$ cat src/rtl/mul_sequencer_pkg.sv
// Shared types and constants for the multiply sequencer slice.
// Latency: n/a (declarations only).
// Backpressure: n/a (declarations only).
//
// Contents: operand/result widths, default queue depth, FSM state encoding,
// and the packed operand-pair type stored in the queue.
package mul_sequencer_pkg;

  localparam int OP_W          = 8;
  localparam int RES_W         = 16;
  localparam int DEFAULT_DEPTH = 4;

  // Sequencer FSM encoding.
  typedef enum logic [1:0] {
    ST_IDLE = 2'd0,
    ST_LOAD = 2'd1,
    ST_WAIT = 2'd2,
    ST_HOLD = 2'd3
  } state_t;

  // One queued multiply request.
  typedef struct packed {
    logic [OP_W-1:0] a;
    logic [OP_W-1:0] b;
  } pair_t;

endpackage : mul_sequencer_pkg

$ cat src/rtl/mul_sequencer_if.sv
// Bundle of every non-clock signal of the multiply sequencer.
// Latency: n/a (wires only).
// Backpressure: in_ready / out_ready valid-ready handshakes carried through.
//
// Signals:
//   in_valid/in_a/in_b/in_ready   operand-pair input handshake
//   out_valid/out_data/out_ready  product output handshake
//   mul_reset/mul_a/mul_b         load controls toward the external multiplier
//   mul_ready/mul_out             done flag and product from the multiplier
//   busy                          sequencer has work queued or in flight
// Modports: slave = sequencer side, master = environment side.
interface mul_sequencer_if;
  import mul_sequencer_pkg::*;

  logic             in_valid;
  logic [OP_W-1:0]  in_a;
  logic [OP_W-1:0]  in_b;
  logic             in_ready;

  logic             out_valid;
  logic [RES_W-1:0] out_data;
  logic             out_ready;

  logic             mul_reset;
  logic [OP_W-1:0]  mul_a;
  logic [OP_W-1:0]  mul_b;
  logic             mul_ready;
  logic [RES_W-1:0] mul_out;

  logic             busy;

  modport slave (
    input  in_valid, in_a, in_b, out_ready, mul_ready, mul_out,
    output in_ready, out_valid, out_data, mul_reset, mul_a, mul_b, busy
  );

  modport master (
    output in_valid, in_a, in_b, out_ready, mul_ready, mul_out,
    input  in_ready, out_valid, out_data, mul_reset, mul_a, mul_b, busy
  );

endinterface : mul_sequencer_if

$ cat src/rtl/mul_sequencer_fifo.sv
// seq_fifo: synchronous FIFO of operand pairs for the multiply sequencer.
// Latency: a pushed entry is visible at pop_dat the cycle after the push edge.
// Backpressure: pushes while full and pops while empty are ignored.
//
// Ports:
//   clk, reset          clock, synchronous active-high reset (empties the queue)
//   push, push_dat      write request and data
//   pop, pop_dat        read request; pop_dat shows the head entry combinationally
//   full, empty, count  occupancy status
// DEPTH must be a power of two so the pointers wrap by simple overflow.
module seq_fifo
  import mul_sequencer_pkg::*;
#(
  parameter int DEPTH = DEFAULT_DEPTH
) (
  input  logic                       clk,
  input  logic                       reset,
  input  logic                       push,
  input  pair_t                      push_dat,
  input  logic                       pop,
  output pair_t                      pop_dat,
  output logic                       full,
  output logic                       empty,
  output logic [$clog2(DEPTH):0]     count
);

  localparam int PTR_W = $clog2(DEPTH);
  localparam int CNT_W = PTR_W + 1;

  pair_t              mem_q [DEPTH];
  pair_t              mem_d [DEPTH];
  logic [PTR_W-1:0]   wr_ptr_q, wr_ptr_d;
  logic [PTR_W-1:0]   rd_ptr_q, rd_ptr_d;
  logic [CNT_W-1:0]   count_q, count_d;

  logic do_push;
  logic do_pop;

  assign full    = (count_q == CNT_W'(DEPTH));
  assign empty   = (count_q == '0);
  assign count   = count_q;
  assign pop_dat = mem_q[rd_ptr_q];

  // Guard the requests so a stray push/pop can never corrupt the pointers.
  assign do_push = push && !full;
  assign do_pop  = pop && !empty;

  always_comb begin
    mem_d    = mem_q;
    wr_ptr_d = wr_ptr_q;
    rd_ptr_d = rd_ptr_q;
    count_d  = count_q;

    if (do_push) begin
      mem_d[wr_ptr_q] = push_dat;
      wr_ptr_d        = wr_ptr_q + 1'b1;
    end
    if (do_pop) begin
      rd_ptr_d = rd_ptr_q + 1'b1;
    end

    // Simultaneous push and pop leaves the occupancy unchanged.
    case ({do_push, do_pop})
      2'b10:   count_d = count_q + 1'b1;
      2'b01:   count_d = count_q - 1'b1;
      default: count_d = count_q;
    endcase
  end

  always_ff @(posedge clk) begin
    if (reset) begin
      wr_ptr_q <= '0;
      rd_ptr_q <= '0;
      count_q  <= '0;
    end else begin
      wr_ptr_q <= wr_ptr_d;
      rd_ptr_q <= rd_ptr_d;
      count_q  <= count_d;
    end
  end

  // Storage needs no reset: entries are only read once count says they are valid.
  always_ff @(posedge clk) begin
    mem_q <= mem_d;
  end

endmodule : seq_fifo

$ cat src/rtl/mul_sequencer.sv
// Queues operand pairs and feeds them one at a time to an external shift-add multiplier.
// Latency: accept to out_valid is 4 + bitlen(b) cycles when idle with an empty queue.
// Backpressure: in_ready = queue not full; a product is held in out_data until out_ready.
//
// Ports:
//   clk    clock, all state changes on the rising edge
//   reset  synchronous active-high; flushes queue and in-flight work
//   sif    mul_sequencer_if.slave: input/output handshakes, multiplier
//          load/result signals and busy
//
// Flow: IDLE pops the queue head into mul_a/mul_b, LOAD pulses mul_reset so the
// multiplier latches them, WAIT watches mul_ready, HOLD presents the product
// until it is taken. Only one pair is ever inside the multiplier.
module mul_sequencer
  import mul_sequencer_pkg::*;
#(
  parameter int DEPTH = DEFAULT_DEPTH
) (
  input  logic             clk,
  input  logic             reset,
  mul_sequencer_if.slave   sif
);

  localparam int CNT_W = $clog2(DEPTH) + 1;

  state_t            state_q, state_d;
  logic [OP_W-1:0]   mul_a_q, mul_a_d;
  logic [OP_W-1:0]   mul_b_q, mul_b_d;
  logic              out_valid_q, out_valid_d;
  logic [RES_W-1:0]  out_data_q, out_data_d;

  logic              fifo_push;
  logic              fifo_pop;
  pair_t             fifo_in;
  pair_t             fifo_head;
  logic              fifo_full;
  logic              fifo_empty;
  logic [CNT_W-1:0]  fifo_count;

  // ---------------------------------------------------------------------------
  // Operand queue
  // ---------------------------------------------------------------------------
  assign fifo_in.a = sif.in_a;
  assign fifo_in.b = sif.in_b;
  assign fifo_push = sif.in_valid && !fifo_full;

  seq_fifo #(
    .DEPTH (DEPTH)
  ) u_fifo (
    .clk      (clk),
    .reset    (reset),
    .push     (fifo_push),
    .push_dat (fifo_in),
    .pop      (fifo_pop),
    .pop_dat  (fifo_head),
    .full     (fifo_full),
    .empty    (fifo_empty),
    .count    (fifo_count)
  );

  // ---------------------------------------------------------------------------
  // Sequencer FSM
  // ---------------------------------------------------------------------------
  always_comb begin
    state_d     = state_q;
    mul_a_d     = mul_a_q;
    mul_b_d     = mul_b_q;
    out_valid_d = out_valid_q;
    out_data_d  = out_data_q;
    fifo_pop    = 1'b0;

    case (state_q)
      ST_IDLE: begin
        if (!fifo_empty) begin
          fifo_pop = 1'b1;
          mul_a_d  = fifo_head.a;
          mul_b_d  = fifo_head.b;
          state_d  = ST_LOAD;
        end
      end

      // mul_reset is high in this state, so the multiplier latches mul_a/mul_b
      // and clears its done flag on the way out.
      ST_LOAD: begin
        state_d = ST_WAIT;
      end

      ST_WAIT: begin
        if (sif.mul_ready) begin
          out_data_d  = sif.mul_out;
          out_valid_d = 1'b1;
          state_d     = ST_HOLD;
        end
      end

      // The next pair is popped on the same edge the product is taken, which
      // saves the IDLE cycle when work is already queued.
      ST_HOLD: begin
        if (sif.out_ready) begin
          out_valid_d = 1'b0;
          if (!fifo_empty) begin
            fifo_pop = 1'b1;
            mul_a_d  = fifo_head.a;
            mul_b_d  = fifo_head.b;
            state_d  = ST_LOAD;
          end else begin
            state_d = ST_IDLE;
          end
        end
      end

      default: begin
        state_d = ST_IDLE;
      end
    endcase
  end

  always_ff @(posedge clk) begin
    if (reset) begin
      state_q     <= ST_IDLE;
      mul_a_q     <= '0;
      mul_b_q     <= '0;
      out_valid_q <= 1'b0;
      out_data_q  <= '0;
    end else begin
      state_q     <= state_d;
      mul_a_q     <= mul_a_d;
      mul_b_q     <= mul_b_d;
      out_valid_q <= out_valid_d;
      out_data_q  <= out_data_d;
    end
  end

  // ---------------------------------------------------------------------------
  // Outputs
  // ---------------------------------------------------------------------------
  assign sif.in_ready  = !fifo_full;
  assign sif.out_valid = out_valid_q;
  assign sif.out_data  = out_data_q;
  assign sif.mul_a     = mul_a_q;
  assign sif.mul_b     = mul_b_q;

  // Reset is ORed in so the multiplier reloads (with zeros once the operand
  // registers clear) and drops any product it was computing.
  assign sif.mul_reset = reset || (state_q == ST_LOAD);

  assign sif.busy      = (state_q != ST_IDLE) || (fifo_count != '0);

endmodule : mul_sequencer

$ cat src/flat_wrapper.sv
// flat-port wrapper written by rule: the top's interface ports become plain ports
module mul_sequencer_flat import mul_sequencer_pkg::*;
#(
  parameter int DEPTH = DEFAULT_DEPTH
)
  (clk, reset, sif_in_valid, sif_in_a, sif_in_b, sif_out_ready, sif_mul_ready, sif_mul_out, sif_in_ready, sif_out_valid, sif_out_data, sif_mul_reset, sif_mul_a, sif_mul_b, sif_busy);
  mul_sequencer_if sif_i ();
  input  logic clk;
  input  logic reset;
  input wire logic [$bits(sif_i.in_valid)-1:0] sif_in_valid;
  input wire logic [$bits(sif_i.in_a)-1:0] sif_in_a;
  input wire logic [$bits(sif_i.in_b)-1:0] sif_in_b;
  input wire logic [$bits(sif_i.out_ready)-1:0] sif_out_ready;
  input wire logic [$bits(sif_i.mul_ready)-1:0] sif_mul_ready;
  input wire logic [$bits(sif_i.mul_out)-1:0] sif_mul_out;
  output wire logic [$bits(sif_i.in_ready)-1:0] sif_in_ready;
  output wire logic [$bits(sif_i.out_valid)-1:0] sif_out_valid;
  output wire logic [$bits(sif_i.out_data)-1:0] sif_out_data;
  output wire logic [$bits(sif_i.mul_reset)-1:0] sif_mul_reset;
  output wire logic [$bits(sif_i.mul_a)-1:0] sif_mul_a;
  output wire logic [$bits(sif_i.mul_b)-1:0] sif_mul_b;
  output wire logic [$bits(sif_i.busy)-1:0] sif_busy;
  assign sif_i.in_valid = sif_in_valid;
  assign sif_i.in_a = sif_in_a;
  assign sif_i.in_b = sif_in_b;
  assign sif_i.out_ready = sif_out_ready;
  assign sif_i.mul_ready = sif_mul_ready;
  assign sif_i.mul_out = sif_mul_out;
  assign sif_in_ready = sif_i.in_ready;
  assign sif_out_valid = sif_i.out_valid;
  assign sif_out_data = sif_i.out_data;
  assign sif_mul_reset = sif_i.mul_reset;
  assign sif_mul_a = sif_i.mul_a;
  assign sif_mul_b = sif_i.mul_b;
  assign sif_busy = sif_i.busy;
  mul_sequencer #(.DEPTH(DEPTH)) u_core (.clk(clk), .reset(reset), .sif(sif_i));
endmodule
$ cat config.mk
export PLATFORM = ihp-sg13g2
export DESIGN_NAME = mul_sequencer_flat
export DESIGN_NICKNAME = d
export VERILOG_FILES = /design/src/rtl/mul_sequencer_pkg.sv /design/src/rtl/mul_sequencer_if.sv /design/src/rtl/mul_sequencer_fifo.sv /design/src/rtl/mul_sequencer.sv /design/src/flat_wrapper.sv
export SDC_FILE = /design/constraint.sdc
export NUM_CORES = 1
export LEC_CHECK = 0
export ABC_AREA = 1
export BUFFER_PORTS_ARGS = -buffer_cell sg13g2_buf_1
export CAP_MARGIN = 20
export CELL_PAD_IN_SITES_DETAIL_PLACEMENT = 0
export CELL_PAD_IN_SITES_GLOBAL_PLACEMENT = 1
export CORE_MARGIN = 24
export CORE_UTILIZATION = 50
export CTS_BUF_LIST = sg13g2_buf_8
export CTS_CLUSTER_SIZE = 5
export DETAILED_ROUTE_END_ITERATION = 8
export PLACE_DENSITY = 0.87
export SYNTH_ARGS = -nofsm -noshare
export SYNTH_HDL_FRONTEND = slang
export SYNTH_SLANG_ARGS = --single-unit
$ cat constraint.sdc
create_clock -name clk -period 2.8 [get_ports clk]
set_clock_uncertainty 0.15 [all_clocks]
set_input_delay 0.84 -clock clk [delete_from_list [all_inputs] [get_ports clk]]
set_output_delay 0.84 -clock clk [all_outputs]
set_load 0.01 [all_outputs]
$ cat ihp-sg13g2_excerpts/config.mk
# Some lines of ihp-sg13g2/config.mk
# A value set with ?= is a default, which the design's own settings replace.
export DONT_USE_CELLS += \
sg13g2_lgcp_1 \
sg13g2_sighold \
sg13g2_slgcp_1 \
sg13g2_dfrbp_2
export IO_PLACER_V ?= Metal2
export IO_PLACER_H ?= Metal3
export MIN_ROUTING_LAYER    ?= Metal2
export MAX_ROUTING_LAYER    ?= Metal5
$ cat ihp-sg13g2_excerpts/tech.lef
# Some lines of ihp-sg13g2/lef/sg13g2_tech.lef
LAYER Metal2
  TYPE ROUTING ;
  DIRECTION VERTICAL ;
  PITCH 0.48 ;
  WIDTH 0.20 ;
END Metal2
LAYER Metal3
  TYPE ROUTING ;
  DIRECTION HORIZONTAL ;
  PITCH 0.42 ;
  WIDTH 0.20 ;
END Metal3
LAYER Metal4
  TYPE ROUTING ;
  DIRECTION VERTICAL ;
  PITCH 0.48 ;
  WIDTH 0.20 ;
END Metal4
LAYER Metal5
  TYPE ROUTING ;
  DIRECTION HORIZONTAL ;
  PITCH 0.42 ;
  WIDTH 0.20 ;
END Metal5
# Some lines of ihp-sg13g2/lef/sg13g2_stdcell.lef
SITE CoreSite
  CLASS CORE ;
  SIZE 0.48 BY 3.78 ;
END CoreSite
$ cat ihp-sg13g2_excerpts/setRC.tcl
# Some lines of ihp-sg13g2/setRC.tcl
# kohm/um and pF/um, for estimates until the routed wires are extracted.
set_layer_rc -layer Metal2 -resistance 2.53519E-03 -capacitance 1.69121E-04
set_layer_rc -layer Metal3 -resistance 1.54329E-03 -capacitance 1.82832E-04
set_layer_rc -layer Metal4 -resistance 6.31424E-04 -capacitance 1.66454E-04
set_layer_rc -layer Metal5 -resistance 6.84051E-04 -capacitance 8.57431E-05
set_wire_rc -signal -resistance 2.07259E-03 -capacitance 1.73072E-04
set_wire_rc -clock -resistance 2.48603E-03 -capacitance 1.44812E-04
$ cat ihp-sg13g2_excerpts/cells.lib
/* An excerpt, not the whole library; the values are those that the flow read. Cells: for some kinds
   of gate, the type with the most instances after synthesis of the first run. Some cells of the
   worst setup path after synthesis of the first run are included. Some of that path's arcs have
   their delay table, in full. Of an arc's conditions, only those that set its delay on the path are
   kept. Further tables are examples, with their first few index points only. Everything else is
   left out. */
/* ihp-sg13g2/lib/sg13g2_stdcell_typ_1p20V_25C.lib */
library (sg13g2_stdcell_typ_1p20V_25C) {
  delay_model : table_lookup;
  capacitive_load_unit (1,pf);
  leakage_power_unit : "1pW";
  time_unit : "1ns";
  voltage_unit : "1V";
  nom_temperature : 25;
  nom_voltage : 1.2;
  operating_conditions (sg13g2_stdcell_typ_1p20V_25C) {
    process : 1;
    temperature : 25;
    voltage : 1.2;
  }
  power_lut_template (POWER_7x7ds1) {
    variable_1 : input_transition_time;
    variable_2 : total_output_net_capacitance;
  }
  lu_table_template (TIMING_DELAY_7x7ds1) {
    variable_1 : input_net_transition;
    variable_2 : total_output_net_capacitance;
  }
  power_lut_template (passive_POWER_7x1ds1) {
    variable_1 : input_transition_time;
  }
  cell (sg13g2_dfrbpq_1) {
    area : 48.9888;
    cell_leakage_power : 510.516;
    pin (Q) {
      direction : "output";
      function : "IQ";
    }
    pin (CLK) {
      direction : "input";
      capacitance : 0.00276968;
      internal_power () {
        rise_power (passive_POWER_7x1ds1) {
          index_1 ("0.0186, 0.0966");
          values ( \
            "0.0110468, 0.0106605" \
          );
        }
      }
    }
    pin (D) {
      direction : "input";
      capacitance : 0.00141962;
    }
    pin (RESET_B) {
      direction : "input";
      capacitance : 0.00508666;
    }
    ff (IQ,IQN) {
      clear : "RESET_B'";
      clocked_on : "CLK";
      next_state : "D";
    }
  }
  cell (sg13g2_inv_1) {
    area : 5.4432;
    cell_leakage_power : 63.0032;
    pin (Y) {
      direction : "output";
      function : "!(A)";
    }
    pin (A) {
      direction : "input";
      capacitance : 0.00286745;
    }
  }
  cell (sg13g2_inv_2) {
    area : 7.2576;
    pin (Y) {
      direction : "output";
      function : "!(A)";
      timing () {
        related_pin : "A";
        timing_sense : negative_unate;
        timing_type : combinational;
        cell_rise (TIMING_DELAY_7x7ds1) {
          index_1 ("0.0186, 0.0966, 0.174, 0.3294, 0.6408, 1.263, 2.5074");
          index_2 ("0.001, 0.0468, 0.078, 0.1296, 0.216, 0.36, 0.6");
          values ( \
            "0.0178818, 0.0843021, 0.127549, 0.198992, 0.318416, 0.517816, 0.849262", \
            "0.0336635, 0.126716, 0.171697, 0.243441, 0.362913, 0.562381, 0.893961", \
            "0.0413265, 0.160105, 0.210484, 0.285225, 0.40538, 0.604393, 0.936297", \
            "0.0504743, 0.212087, 0.275556, 0.362528, 0.490817, 0.692684, 1.02415", \
            "0.0607632, 0.287058, 0.372857, 0.486796, 0.641531, 0.862875, 1.20346", \
            "0.0707555, 0.383972, 0.507, 0.661913, 0.86813, 1.14253, 1.5285", \
            "0.0768273, 0.504002, 0.678295, 0.903117, 1.18919, 1.56176, 2.05379" \
          );
        }
      }
    }
    pin (A) {
      direction : "input";
      capacitance : 0.00567488;
    }
  }
  cell (sg13g2_nand2_1) {
    area : 7.2576;
    cell_leakage_power : 81.2456;
    pin (Y) {
      direction : "output";
      function : "!(A*B)";
    }
    pin (A) {
      direction : "input";
      capacitance : 0.00288593;
    }
    pin (B) {
      direction : "input";
      capacitance : 0.00297812;
    }
  }
  cell (sg13g2_o21ai_1) {
    area : 9.072;
    cell_leakage_power : 126.64;
    pin (Y) {
      direction : "output";
      function : "!((A1+A2)*B1)";
      timing () {
        related_pin : "B1";
        timing_sense : negative_unate;
        timing_type : combinational;
        when : "(!A1 * A2)";
        cell_fall (TIMING_DELAY_7x7ds1) {
          index_1 ("0.0186, 0.0966, 0.174, 0.3294, 0.6408, 1.263, 2.5074");
          index_2 ("0.001, 0.0234, 0.039, 0.0648, 0.108, 0.18, 0.3");
          values ( \
            "0.0305325, 0.125421, 0.189685, 0.295857, 0.473533, 0.769475, 1.2627", \
            "0.0513187, 0.164905, 0.230136, 0.336448, 0.514298, 0.81075, 1.30396", \
            "0.0623565, 0.198658, 0.268314, 0.376429, 0.554242, 0.850408, 1.34397", \
            "0.0764785, 0.250706, 0.332275, 0.450627, 0.633447, 0.929889, 1.42266", \
            "0.0946925, 0.325776, 0.429484, 0.57201, 0.778373, 1.08925, 1.58432", \
            "0.116567, 0.429012, 0.565673, 0.750947, 1.00547, 1.36629, 1.89842", \
            "0.139551, 0.558188, 0.747135, 0.995308, 1.33004, 1.78661, 2.42144" \
          );
        }
      }
      internal_power () {
        related_pin : "B1";
        rise_power (POWER_7x7ds1) {
          index_1 ("0.0186, 0.0966");
          index_2 ("0.001, 0.0234, 0.039");
          values ( \
            "0.00172614, 0.00224959, 0.00224182", \
            "0.00156982, 0.00200902, 0.00204874" \
          );
        }
      }
    }
    pin (A1) {
      direction : "input";
      capacitance : 0.00337155;
    }
    pin (A2) {
      direction : "input";
      capacitance : 0.0033406;
    }
    pin (B1) {
      direction : "input";
      capacitance : 0.00320963;
    }
  }
}
Cells and area after synthesis of the first run, for the excerpt's cell types
Cells by type
  o21ai_1: count 147, total area 1333.6 um^2
  dfrbpq_1: count 106, total area 5192.8 um^2
  nand2_1: count 71, total area 515.3 um^2
  inv_1: count 59, total area 321.1 um^2
  inv_2: count 3, total area 21.8 um^2
  types not in the excerpt (15): count 161, total area 1580.3 um^2
  total: count 547, total area 8964.9 um^2

Worst setup path after synthesis of the first run, arc by arc
OpenSTA, ideal clock, no wires.
Launch
  path kind: input-to-output
  input arrival: 0.8400 ns
Arcs
  buf_2: pins A->X, edge in and out fall->fall, input transition 0.0000 ns, fanout 9, load 0.0293 pF, cell delay 0.0902 ns
  inv_2: pins A->Y, edge in and out fall->rise, input transition 0.0563 ns, fanout 8, load 0.0232 pF, cell delay 0.0639 ns
  buf_1: pins A->X, edge in and out rise->rise, input transition 0.0595 ns, fanout 10, load 0.0330 pF, cell delay 0.1599 ns
  o21ai_1: pins B1->Y, edge in and out rise->fall, input transition 0.1425 ns, fanout 1, load 0.0100 pF, cell delay 0.1089 ns
At the end point
  arrival time: 1.2630 ns
  data required time: 1.8100 ns
  path slack: 0.5470 ns

==> impl_metrics.csv, run 1 <==
group,metric,value,unit
yosys,synth_cell_types,20,
final_layout,finalNonFillerCells,759,
die,num_rows,34,
worst_setup_path,end_kind,"output port",
placement,gp_congestion,0.567,
worst_setup_path,ff2ff_path_depth,8,
yosys,muxShareOfSynthArea,0,
die,dieHeight,182,µm
sta,tightest_slew,0.358,ns
power,leakagePower,454,nW
drt,drtIter0Drc,155,
placement,post_dp_cell_area,10100,µm²
power,ir_drop,7.82,mV
worst_setup_path,r2r-start,"u_core.u_fifo.count[0]$_SDFFE_PP0P_",
yosys,synth-compound-area-share,0.189,
yosys,syn_area,8960,µm²
clock_tree,cts-buffers-inserted,17,
placement,dpl_worst_slack,0.699,ns
yosys,ys_seq_area_frac,0.579,
sta,maxSlewViolCount,0,
placement,port_buffers,72,
die,die_w,182,µm
yosys,ys_warn_count,1,
grt,grt_usage,0.0658,
grt,antenna_found_initial,0,
worst_setup_path,cp.required,1.81,ns
drt,drcViolationCount,0,
sta,finalCritPeriodShare,0.749,
worst_setup_path,path_class,"input port to output port",
grt,overflow,0,
final_layout,nNetsFinal,792,
final_layout,final_cell_mix,"o21ai_1 (147), buf_1 (117), dfrbpq_1 (106), tiehi (106), nand2_1 (71)",
worst_setup_path,cp_common_cell,"buf_1",
placement,hpwl,12.5,mm
placement,dp.cells,736,
final_layout,layout_commonest_cell,"o21ai_1",
yosys,synth_comb_area_leader,"compound AO/OA/AOI/OAI gates",
min_path,min_path_type,"register to register",
power,power_density,436,nW/µm²
clock_tree,cts.sinks,106,
die,io_pins,73,
final_layout,syn2layout_area_growth,17.4,%
yosys,ys_ff_latch,106,
worst_setup_path,start_kind,"input port",
drt,via_per_inst,5.25,
worst_setup_path,max_stage_delay,0.10,ns
drt,firstDrtPassIters,4,
clock_tree,ctsResizeCount,0,
drt,avgRoutedWirePerCell,20.4,µm
worst_setup_path,critPathMaxFanout,5,
final_layout,drive_gt1_frac,0.0501,
worst_setup_path,path_cells,"buf_1, inv_2, o21ai_1, buf_1",
final_layout,n_antenna_cell,0,
worst_setup_path,arrival,1.11,ns
sta,setup_slack,0.704,ns
grt,grt_pass1_wl,25.6,mm
power,total_power,4.60,mW
grt,grt_max_degree,17,
outcome,status,"finished with violations",
clock_tree,cts_root_buffer,"buf_8",
sta,setup_violations,0,
job,max_cap_viol_count,0,
sta,hold_ws,0.138,ns
die,taps,0,
sta,max_slew_margin,0.857,
clock_tree,cts_tree,"built",
clock_tree,postCtsHoldBufs,0,
clock_tree,htree_levels,4,
final_layout,final_util,0.614,
clock_tree,clkTransAtPathRegs,0.03,ns
drt,ant_nets,0,
sta,rsz0062_at_grt,"no",
yosys,syn_avg_cell_area,16.4,µm²
sta,setup_tns,0,ns
yosys,syn_inst,547,
final_layout,stdcell_area,10500,µm²
clock_tree,clk_latency,0.23,ns
grt,first_global_vias,4259,
drt,wl,15.5,mm
worst_setup_path,critPathCapture,"sif_mul_reset",
sta,timing.fmax,477,MHz
yosys,synthXorXnorAreaFrac,0,
yosys,synth-simple-area-share,0.136,
sta,drv_fanout,1,
drt,num_vias,3982,
worst_setup_path,crit_start,"reset",
die,start_util,0.523,
sta,finalHoldViolations,0,
die,dieArea,33100,µm²
die,core,17100,µm²
clock_tree,postCtsSetupRepairBufs,0,
worst_setup_path,cpMaxStageDelayCell,"buf_1",
worst_setup_path,r2r-end,"u_core.u_fifo.mem_q[30]$_DFFE_PP_",
worst_setup_path,r2r_slack,1.30,ns
sta,min_period,2.10,ns
clock_tree,clockBufferDepth,2,
outcome,violations,"max-fanout violations",
## cells by family (layout without fill, tap and decap cells)
logic type	after synthesis	in the layout
simple gates	156	156
compound gates	187	187
flops	106	106
buf+inv	97	204
other cells	1	106
## power breakdown
group	switching, mW	total (mW)	internal (mW)
logic	0.628	0.985	0.357
clock network	0.353	0.802	0.449
registers	0.155	2.81	2.65
## synthesized netlist by cell type
master	number	area share
inv_1	59	0.036
buf_1	8	0.0065
inv_2	3	0.0024
tiehi	1	0.00081
buf_2	9	0.0091
buf_4	5	0.0081
and2_1	1	0.0010
o21ai_1	147	0.15
a22oi_1	1	0.0012
a21oi_1	39	0.039
inv_4	1	0.0012
nand2_2	11	0.013
buf_8	12	0.032
nor2_1	54	0.044
nand2_1	71	0.057
nand3_1	7	0.0071
nand2b_1	2	0.0020
dfrbpq_1	106	0.58
nor3_1	5	0.0051
nor2_2	5	0.0061
## critical path, delay by kind of cell
family / cells / cell delay (ns)
buffers and inverters: 3 / 0.22
AOI/OAI and AO/OA: 1 / 0.04
## layout make-up
cell class              instances  area (µm²)
clock buffers                  17         401
clock inverters                 6        32.7
fillers                       949        6620
inverters                      63         354
multi-input cells             343        2920
flip-flops and latches        106        5190
tie cells                     106         769
repair buffers                118         864
## routing by layer
metal   routed length [µm]  vias up  global-route usage
Metal4                 173        0                   0
Metal3                7470       38               0.113
Metal1                   -     2173                   -
Metal5                   0        -                   0
Metal2                7830     1771               0.155
## registers in the layout, indices dropped and copies added, names as in the netlist
name,cells
u_core.u_fifo.mem_q,64
u_core.u_fifo.wr_ptr_q,2
u_core.u_fifo.rd_ptr_q,2
u_core.u_fifo.count,3
u_core.sif.mul_b,8
u_core.state_q,2
u_core.sif.out_data,16
u_core.sif.mul_a,8
u_core.sif.out_valid,1
## worst min-delay path by stage
stage,from,endpoint,slack [ns],cells past startpoint
final,u_core.u_fifo.mem_q[55]$_DFFE_PP_,u_core.u_fifo.mem_q[55]$_DFFE_PP_,0.14,2
after global routing,u_core.u_fifo.rd_ptr_q[1]$_SDFFE_PP0P_,u_core.u_fifo.rd_ptr_q[1]$_SDFFE_PP0P_,0.15,2
after CTS,u_core.u_fifo.rd_ptr_q[1]$_SDFFE_PP0P_,u_core.u_fifo.rd_ptr_q[1]$_SDFFE_PP0P_,0.14,2
after detailed placement,u_core.u_fifo.rd_ptr_q[1]$_SDFFE_PP0P_,u_core.u_fifo.rd_ptr_q[1]$_SDFFE_PP0P_,0.13,2
after global placement,u_core.sif.out_data[3]$_SDFFE_PP0P_,u_core.sif.out_data[3]$_SDFFE_PP0P_,0.13,2
after floorplan,u_core.u_fifo.rd_ptr_q[1]$_SDFFE_PP0P_,u_core.u_fifo.rd_ptr_q[1]$_SDFFE_PP0P_,0.11,2
(Power assumes the default switching activity.)
==> inputs of run 2 (changes only) <==
--- a/config.mk
+++ b/config.mk
@@ -11,11 +11,11 @@
 export CELL_PAD_IN_SITES_DETAIL_PLACEMENT = 0
 export CELL_PAD_IN_SITES_GLOBAL_PLACEMENT = 1
 export CORE_MARGIN = 24
-export CORE_UTILIZATION = 50
+export CORE_UTILIZATION = 47
 export CTS_BUF_LIST = sg13g2_buf_8
 export CTS_CLUSTER_SIZE = 5
 export DETAILED_ROUTE_END_ITERATION = 8
-export PLACE_DENSITY = 0.87
+export PLACE_DENSITY = 0.82
 export SYNTH_ARGS = -nofsm -noshare
 export SYNTH_HDL_FRONTEND = slang
 export SYNTH_SLANG_ARGS = --single-unit
==> constraint.sdc (replaced) <==
create_clock -name clk -period 2 [get_ports clk]
set_clock_uncertainty 0.15 [all_clocks]
set_input_delay 0.6 -clock clk [delete_from_list [all_inputs] [get_ports clk]]
set_output_delay 0.6 -clock clk [all_outputs]
set_load 0.01 [all_outputs]
==> impl_metrics.csv, run 2 (synthesized netlist as in run 1, its figures left out) <==
group,metric,value,unit
outcome,status,"finished with violations",
outcome,violations,"max-fanout violations",
sta,max_slew_margin,0.870,
placement,dpl_worst_slack,0.272,ns
clock_tree,clockBufferDepth,2,
power,netSwitchingFraction,0.248,
clock_tree,cts-buffers-inserted,17,
worst_setup_path,critPathMaxFanout,4,
worst_setup_path,path_cells,"nor2_2, nand2_1, inv_1, nand2_1, buf_1",
die,die_w,186,µm
worst_setup_path,cpMaxStageDelayCell,"dfrbpq_1",
drt,wl,15.7,mm
clock_tree,clk_latency,0.23,ns
grt,grt_usage,0.0624,
sta,maxSlewViolCount,0,
final_layout,drive_gt1_frac,0.0525,
worst_setup_path,path_class,"register to output port",
drt,wl_metal2,8.04,mm
sta,setup_violations,0,
worst_setup_path,arrival,0.91,ns
drt,drtIter0Drc,163,
power,netSwitchingPower,1.60,mW
die,io_pins,73,
worst_setup_path,end_kind,"output port",
power,total_power,6.44,mW
power,p_seq_frac,0.610,
min_path,min_path_type,"register to register",
grt,first_global_vias,4038,
clock_tree,htree_levels,4,
final_layout,final_cell_mix,"o21ai_1 (147), buf_1 (118), dfrbpq_1 (106), tiehi (106), nand2_1 (71)",
die,core,18200,µm²
worst_setup_path,ff2ff_path_depth,7,
drt,num_vias,3892,
worst_setup_path,crit_start,"u_core.u_fifo.count[0]$_SDFFE_PP0P_",
grt,grt_max_degree,17,
die,num_rows,35,
sta,finalCritPeriodShare,0.828,
clock_tree,cts_tree,"built",
worst_setup_path,cp.required,1.25,ns
drt,avgRoutedWirePerCell,20.6,µm
grt,grt_pass1_wl,24.7,mm
final_layout,nNetsFinal,795,
drt,dr_wl_metal4,68,µm
grt,antenna_found_initial,0,
clock_tree,ctsResizeCount,0,
worst_setup_path,start_kind,"register",
final_layout,top_register,"u_core.u_fifo.mem_q",
worst_setup_path,r2r-end,"u_core.u_fifo.mem_q[53]$_DFFE_PP_",
power,leakagePower,520,nW
clock_tree,postCtsSetupRepairBufs,0,
sta,tightest_slew,0.325,ns
worst_setup_path,max_stage_delay,0.20,ns
final_layout,syn2layout_area_growth,17.7,%
die,dieHeight,186,µm
clock_tree,clkTransAtPathRegs,0.03,ns
min_path,min_delay_path_depth,2,
sta,setup_slack,0.343,ns
power,clock_power_share,0.175,
power,comb_power_share,0.215,
sta,timing.fmax,604,MHz
drt,ant_nets,0,
drt,firstDrtPassIters,4,
final_layout,final_util,0.579,
power,power_density,610,nW/µm²
die,taps,0,
power,p_int,4.84,mW
die,start_util,0.492,
worst_setup_path,r2r_slack,0.61,ns
power,ir_drop,5.83,mV
sta,finalHoldViolations,0,
clock_tree,postCtsHoldBufs,0,
worst_setup_path,cp_common_cell,"nand2_1",
placement,gp_congestion,0.537,
drt,drcViolationCount,0,
final_layout,layout_commonest_cell,"o21ai_1",
sta,rsz0062_at_grt,"no",
drt,metal3_length,7.63,mm
job,max_cap_viol_count,0,
worst_setup_path,critPathBufInv,2,
worst_setup_path,critPathTopFamily,"simple AND/OR/NAND/NOR gates",
final_layout,n_antenna_cell,0,
sta,drv_fanout,1,
drt,via_per_inst,5.11,
worst_setup_path,critPathCapture,"sif_busy",
die,dieArea,34600,µm²
final_layout,largest_reg_flops,64,
grt,overflow,0,
sta,min_period,1.66,ns
worst_setup_path,r2r-start,"u_core.u_fifo.count[0]$_SDFFE_PP0P_",
sta,setup_tns,0,ns
placement,hpwl,12.7,mm
clock_tree,cts.sinks,106,
clock_tree,cts_root_buffer,"buf_8",
placement,port_buffers,72,
worst_setup_path,cp.depth,5,
==> run 2: changes by cell type in the layout (fill, tap and decap cells not counted), sizes merged <==
cell and change:
buf +3
==> run 2: cell type report <==
class                           instances  area [µm²]
Clock inverter                          6        32.7
Fill cell                            1032        7670
Timing Repair Buffer                  121         889
Clock buffer                           17         401
Inverter                               63         354
Multi-Input combinational cell        343        2920
Tie cell                              106         769
Sequential cell                       106        5190
==> run 2: stage by stage <==
step | area, µm² | hold WS (ns) | cells
after detailed placement | 10100 | 0.127 | 739
final | 10600 | 0.132 | 762
after global routing | 10600 | 0.150 | 762
after floorplan | 9730 | 0.114 | 652
after global placement | 10100 | 0.122 | 739
after CTS | 10600 | 0.136 | 762
==> run 2: worst min-delay path by stage <==
| stage | startpoint | endpoint | slack (ns) |
|---|---|---|---|
| after floorplan | u_core.u_fifo.rd_ptr_q[1]$_SDFFE_PP0P_ | u_core.u_fifo.rd_ptr_q[1]$_SDFFE_PP0P_ | 0.11 |
| after global placement | u_core.sif.out_data[11]$_SDFFE_PP0P_ | u_core.sif.out_data[11]$_SDFFE_PP0P_ | 0.12 |
| after detailed placement | u_core.sif.out_data[6]$_SDFFE_PP0P_ | u_core.sif.out_data[6]$_SDFFE_PP0P_ | 0.13 |
| after CTS | u_core.sif.out_data[6]$_SDFFE_PP0P_ | u_core.sif.out_data[6]$_SDFFE_PP0P_ | 0.14 |
| after global routing | u_core.sif.out_data[5]$_SDFFE_PP0P_ | u_core.sif.out_data[5]$_SDFFE_PP0P_ | 0.15 |
| final | u_core.sif.out_data[6]$_SDFFE_PP0P_ | u_core.sif.out_data[6]$_SDFFE_PP0P_ | 0.13 |
==> run 2: power groups by stage <==
stage	Sequential (mW)	Combinational (mW)	Clock (mW)
floorplan	3.94	1.04	0
global placement	3.95	1.37	0
detailed placement	3.96	1.39	0
CTS	3.94	1.40	1.16
global route	3.98	1.58	1.22
finish	3.93	1.38	1.13
==> run 2: per-layer routing <==
metal	share of wire	global-route usage
Metal2	0.51	0.148
Metal3	0.48	0.106
Metal4	0.0043	0
Metal5	0	0
==> run 2: worst register-to-register path: stages, from the launching register on <==
cell,delay (ns)
dfrbpq_1,0.22
nor2_2,0.08
nand2_2,0.04
nand2_2,0.08
inv_2,0.07
nand3_1,0.29
buf_1,0.22
o21ai_1,0.11
==> inputs of run 3 (changes only) <==
--- a/config.mk
+++ b/config.mk
@@ -5,17 +5,17 @@
 export SDC_FILE = /design/constraint.sdc
 export NUM_CORES = 1
 export LEC_CHECK = 0
-export ABC_AREA = 1
+export ABC_AREA = 0
 export BUFFER_PORTS_ARGS = -buffer_cell sg13g2_buf_1
 export CAP_MARGIN = 20
 export CELL_PAD_IN_SITES_DETAIL_PLACEMENT = 0
 export CELL_PAD_IN_SITES_GLOBAL_PLACEMENT = 1
 export CORE_MARGIN = 24
-export CORE_UTILIZATION = 47
+export CORE_UTILIZATION = 45
 export CTS_BUF_LIST = sg13g2_buf_8
 export CTS_CLUSTER_SIZE = 5
 export DETAILED_ROUTE_END_ITERATION = 8
-export PLACE_DENSITY = 0.82
+export PLACE_DENSITY = 0.78
 export SYNTH_ARGS = -nofsm -noshare
 export SYNTH_HDL_FRONTEND = slang
 export SYNTH_SLANG_ARGS = --single-unit
==> constraint.sdc (replaced) <==
create_clock -name clk -period 1.4 [get_ports clk]
set_clock_uncertainty 0.15 [all_clocks]
set_input_delay 0.42 -clock clk [delete_from_list [all_inputs] [get_ports clk]]
set_output_delay 0.42 -clock clk [all_outputs]
set_load 0.01 [all_outputs]
==> impl_metrics.csv, run 3 <==
group,metric,value,unit
final_layout,final_cell_mix,"tiehi (106), dfrbpq_1 (102), buf_1 (99), nand2_1 (69), mux2_1 (59)",
sta,finalHoldViolations,0,
grt,first_global_vias,3647,
sta,timing.fmax,744,MHz
final_layout,multi_input_area,3200,µm²
final_layout,drive_gt1_frac,0.0947,
die,io_pins,73,
drt,num_vias,3247,
yosys,ys_warn_count,1,
grt,antenna_found_initial,0,
power,power_density,756,nW/µm²
placement,port_buffers,72,
worst_setup_path,end_kind,"output port",
clock_tree,clockBufferDepth,2,
drt,avgRoutedWirePerCell,24.6,µm
final_layout,syn2layout_area_growth,17.8,%
sta,min_period,1.34,ns
yosys,synth_comb_area_leader,"multiplexers",
final_layout,top_register,"u_core.u_fifo.mem_q",
job,max_cap_viol_count,0,
clock_tree,htree_levels,4,
sta,finalCritPeriodShare,0.960,
worst_setup_path,critPathBufInv,3,
drt,dr_wl_metal4,220,µm
yosys,synth_top_area_share,0.574,
placement,hpwl,11.7,mm
yosys,synth_ff_type,"dfrbpq_1",
die,num_rows,36,
yosys,syn_avg_cell_area,23.5,µm²
die,dieHeight,190,µm
clock_tree,cts_tree,"built",
min_path,min_path_type,"register to register",
final_layout,nFillCells,1035,
sta,setup_violations,0,
yosys,synthXorXnorAreaFrac,0.00321,
sta,drv_fanout,1,
clock_tree,postCtsHoldBufs,0,
worst_setup_path,cpMaxStageDelayCell,"dfrbpq_2",
final_layout,layout_commonest_cell,"tiehi",
die,taps,0,
outcome,violations,"max-fanout violations",
worst_setup_path,path_class,"register to output port",
final_layout,ff_latch_area,5200,µm²
yosys,synth_cell_types,36,
clock_tree,cts.sinks,106,
die,dieArea,36000,µm²
yosys,syn_inst,384,
placement,gp_congestion,0.544,
sta,maxSlewViolCount,0,
outcome,status,"finished with violations",
die,start_util,0.469,
yosys,synth-compound-area-share,0.0554,
yosys,ys_ff_latch,106,
yosys,yosysTopAreaCell,"dfrbpq_1",
die,core,19300,µm²
grt,grt_usage,0.0580,
final_layout,largest_reg_flops,64,
clock_tree,clkTransAtPathRegs,0.03,ns
yosys,synth_most_common_cell,"dfrbpq_1",
drt,metal3_length,7.08,mm
power,leakagePower,594,nW
clock_tree,cts-buffers-inserted,17,
sta,hold_ws,0.145,ns
drt,firstDrtPassIters,4,
grt,overflow,0,
die,die_w,190,µm
worst_setup_path,max_stage_delay,0.23,ns
clock_tree,cts_root_buffer,"buf_8",
min_path,min_from,"u_core.sif.out_data[8]$_SDFFE_PP0P_",
worst_setup_path,start_kind,"register",
clock_tree,clk_latency,0.23,ns
worst_setup_path,arrival,0.77,ns
grt,grt_pass1_wl,23.8,mm
drt,drcViolationCount,0,
yosys,synth-simple-area-share,0.0935,
worst_setup_path,critPathTopFamily,"flip-flops",
final_layout,final_util,0.553,
yosys,netlist_top_cells_count,"dfrbpq_1 (106), nand2_1 (69), mux2_1 (59)",
worst_setup_path,critPathMaxFanout,6,
worst_setup_path,crit_start,"u_core.u_fifo.count[2]$_SDFFE_PP0P_",
drt,ant_nets,0,
worst_setup_path,r2r-start,"u_core.u_fifo.count[0]$_SDFFE_PP0P_",
drt,via_per_inst,5.39,
worst_setup_path,cp.required,0.83,ns
drt,wl_metal2,7.51,mm
final_layout,nNetsFinal,635,
worst_setup_path,path_cells,"buf_8, and2_1, inv_1, buf_1",
power,ir_drop,8.40,mV
yosys,muxShareOfSynthArea,0.201,
yosys,syn_area,9040,µm²
sta,max_slew_margin,0.887,
yosys,yosys-top-cells-area,"dfrbpq_1 (57%), mux2_1 (12%), mux4_1 (6.7%)",
sta,tightest_slew,0.283,ns
final_layout,n_antenna_cell,0,
drt,drtIter0Drc,148,
drt,wl,14.8,mm
grt,grt_max_degree,17,
yosys,ys_seq_area_frac,0.574,
## run 3: cell count changes in the layout (fill, tap and decap cells not counted), moves of 10 or more
| cell | previous run | this run |
|---|---|---|
| inv_1 | 65 | 12 |
| o21ai_1 | 147 | 5 |
| mux4_1 | 0 | 16 |
| nor2_1 | 54 | 10 |
| buf_1 | 118 | 99 |
| nand2_2 | 11 | 1 |
| mux2_1 | 0 | 59 |
| buf_2 | 2 | 13 |
## run 3: metrics by stage
step / area [µm²] / worst slack, ns / instances / power (mW) / setup TNS [ns]
6_report: 10700 / 0.0562 / 602 / 8.05 / 0
5_1_grt: 10700 / -0.00424 / 602 / 8.37 / -0.00424
4_1_cts: 10600 / 0.0177 / 599 / 8.12 / 0
3_5_place_dp: 10200 / -0.0529 / 574 / 6.49 / -0.848
3_3_place_gp: 10200 / -0.0337 / 574 / 6.45 / -0.421
2_1_floorplan: 9800 / 0.00982 / 489 / 6.22 / 0
## run 3: power by group
| part | switching, mW | internal (mW) |
|---|---|---|
| registers | 0.247 | 5.00 |
| clock network | 0.702 | 0.898 |
| logic | 0.493 | 0.715 |
| total | 1.44 | 6.61 |
## run 3: worst paths after layout
check,to,slack [ns],cells after the start
max,sif_in_ready,0.06,4
min,u_core.sif.out_data[8]$_SDFFE_PP0P_,0.15,2
max reg2reg,u_core.u_fifo.mem_q[49]$_DFFE_PP_,0.16,7
min reg2reg,u_core.sif.out_data[8]$_SDFFE_PP0P_,0.15,2
## run 3: layer usage
metal | vias up | GRT usage | share of wire
Metal5 | - | 0 | 0
Metal1 | 1763 | - | -
Metal2 | 1444 | 0.137 | 0.51
Metal4 | 0 | 0 | 0.015
Metal3 | 40 | 0.0992 | 0.48
## run 3: area by class of cell
class,count,area share
repair buffers,120,0.0937
multi-input cells,240,0.300
flip-flops and latches,106,0.488
clock buffers,17,0.0376
tie cells,106,0.0722
inverters,7,0.00477
clock inverters,6,0.00307
## run 3: worst reg2reg max path: stages (launching register included)
cell      delay (ns)
dfrbpq_2        0.23
nor2_2          0.05
buf_1           0.09
a21o_1          0.14
nor3_2          0.10
buf_8           0.12
buf_1           0.09
mux2_1          0.16
## run 3: cells by family after synthesis
logic type / after synthesis
flip-flops: 106
AND/OR/NAND/NOR: 104
multiplexers: 82
AO/OA/AOI/OAI: 52
buffers and inverters: 37
XOR/XNOR: 2
other: 1
## run 3: repair_timing
action,CTS,global route
setup endpoints to repair,2,3
pin swaps,2,1
endpoints found under the hold margin,0,0
resized for setup,4,3
setup buffers,2,3
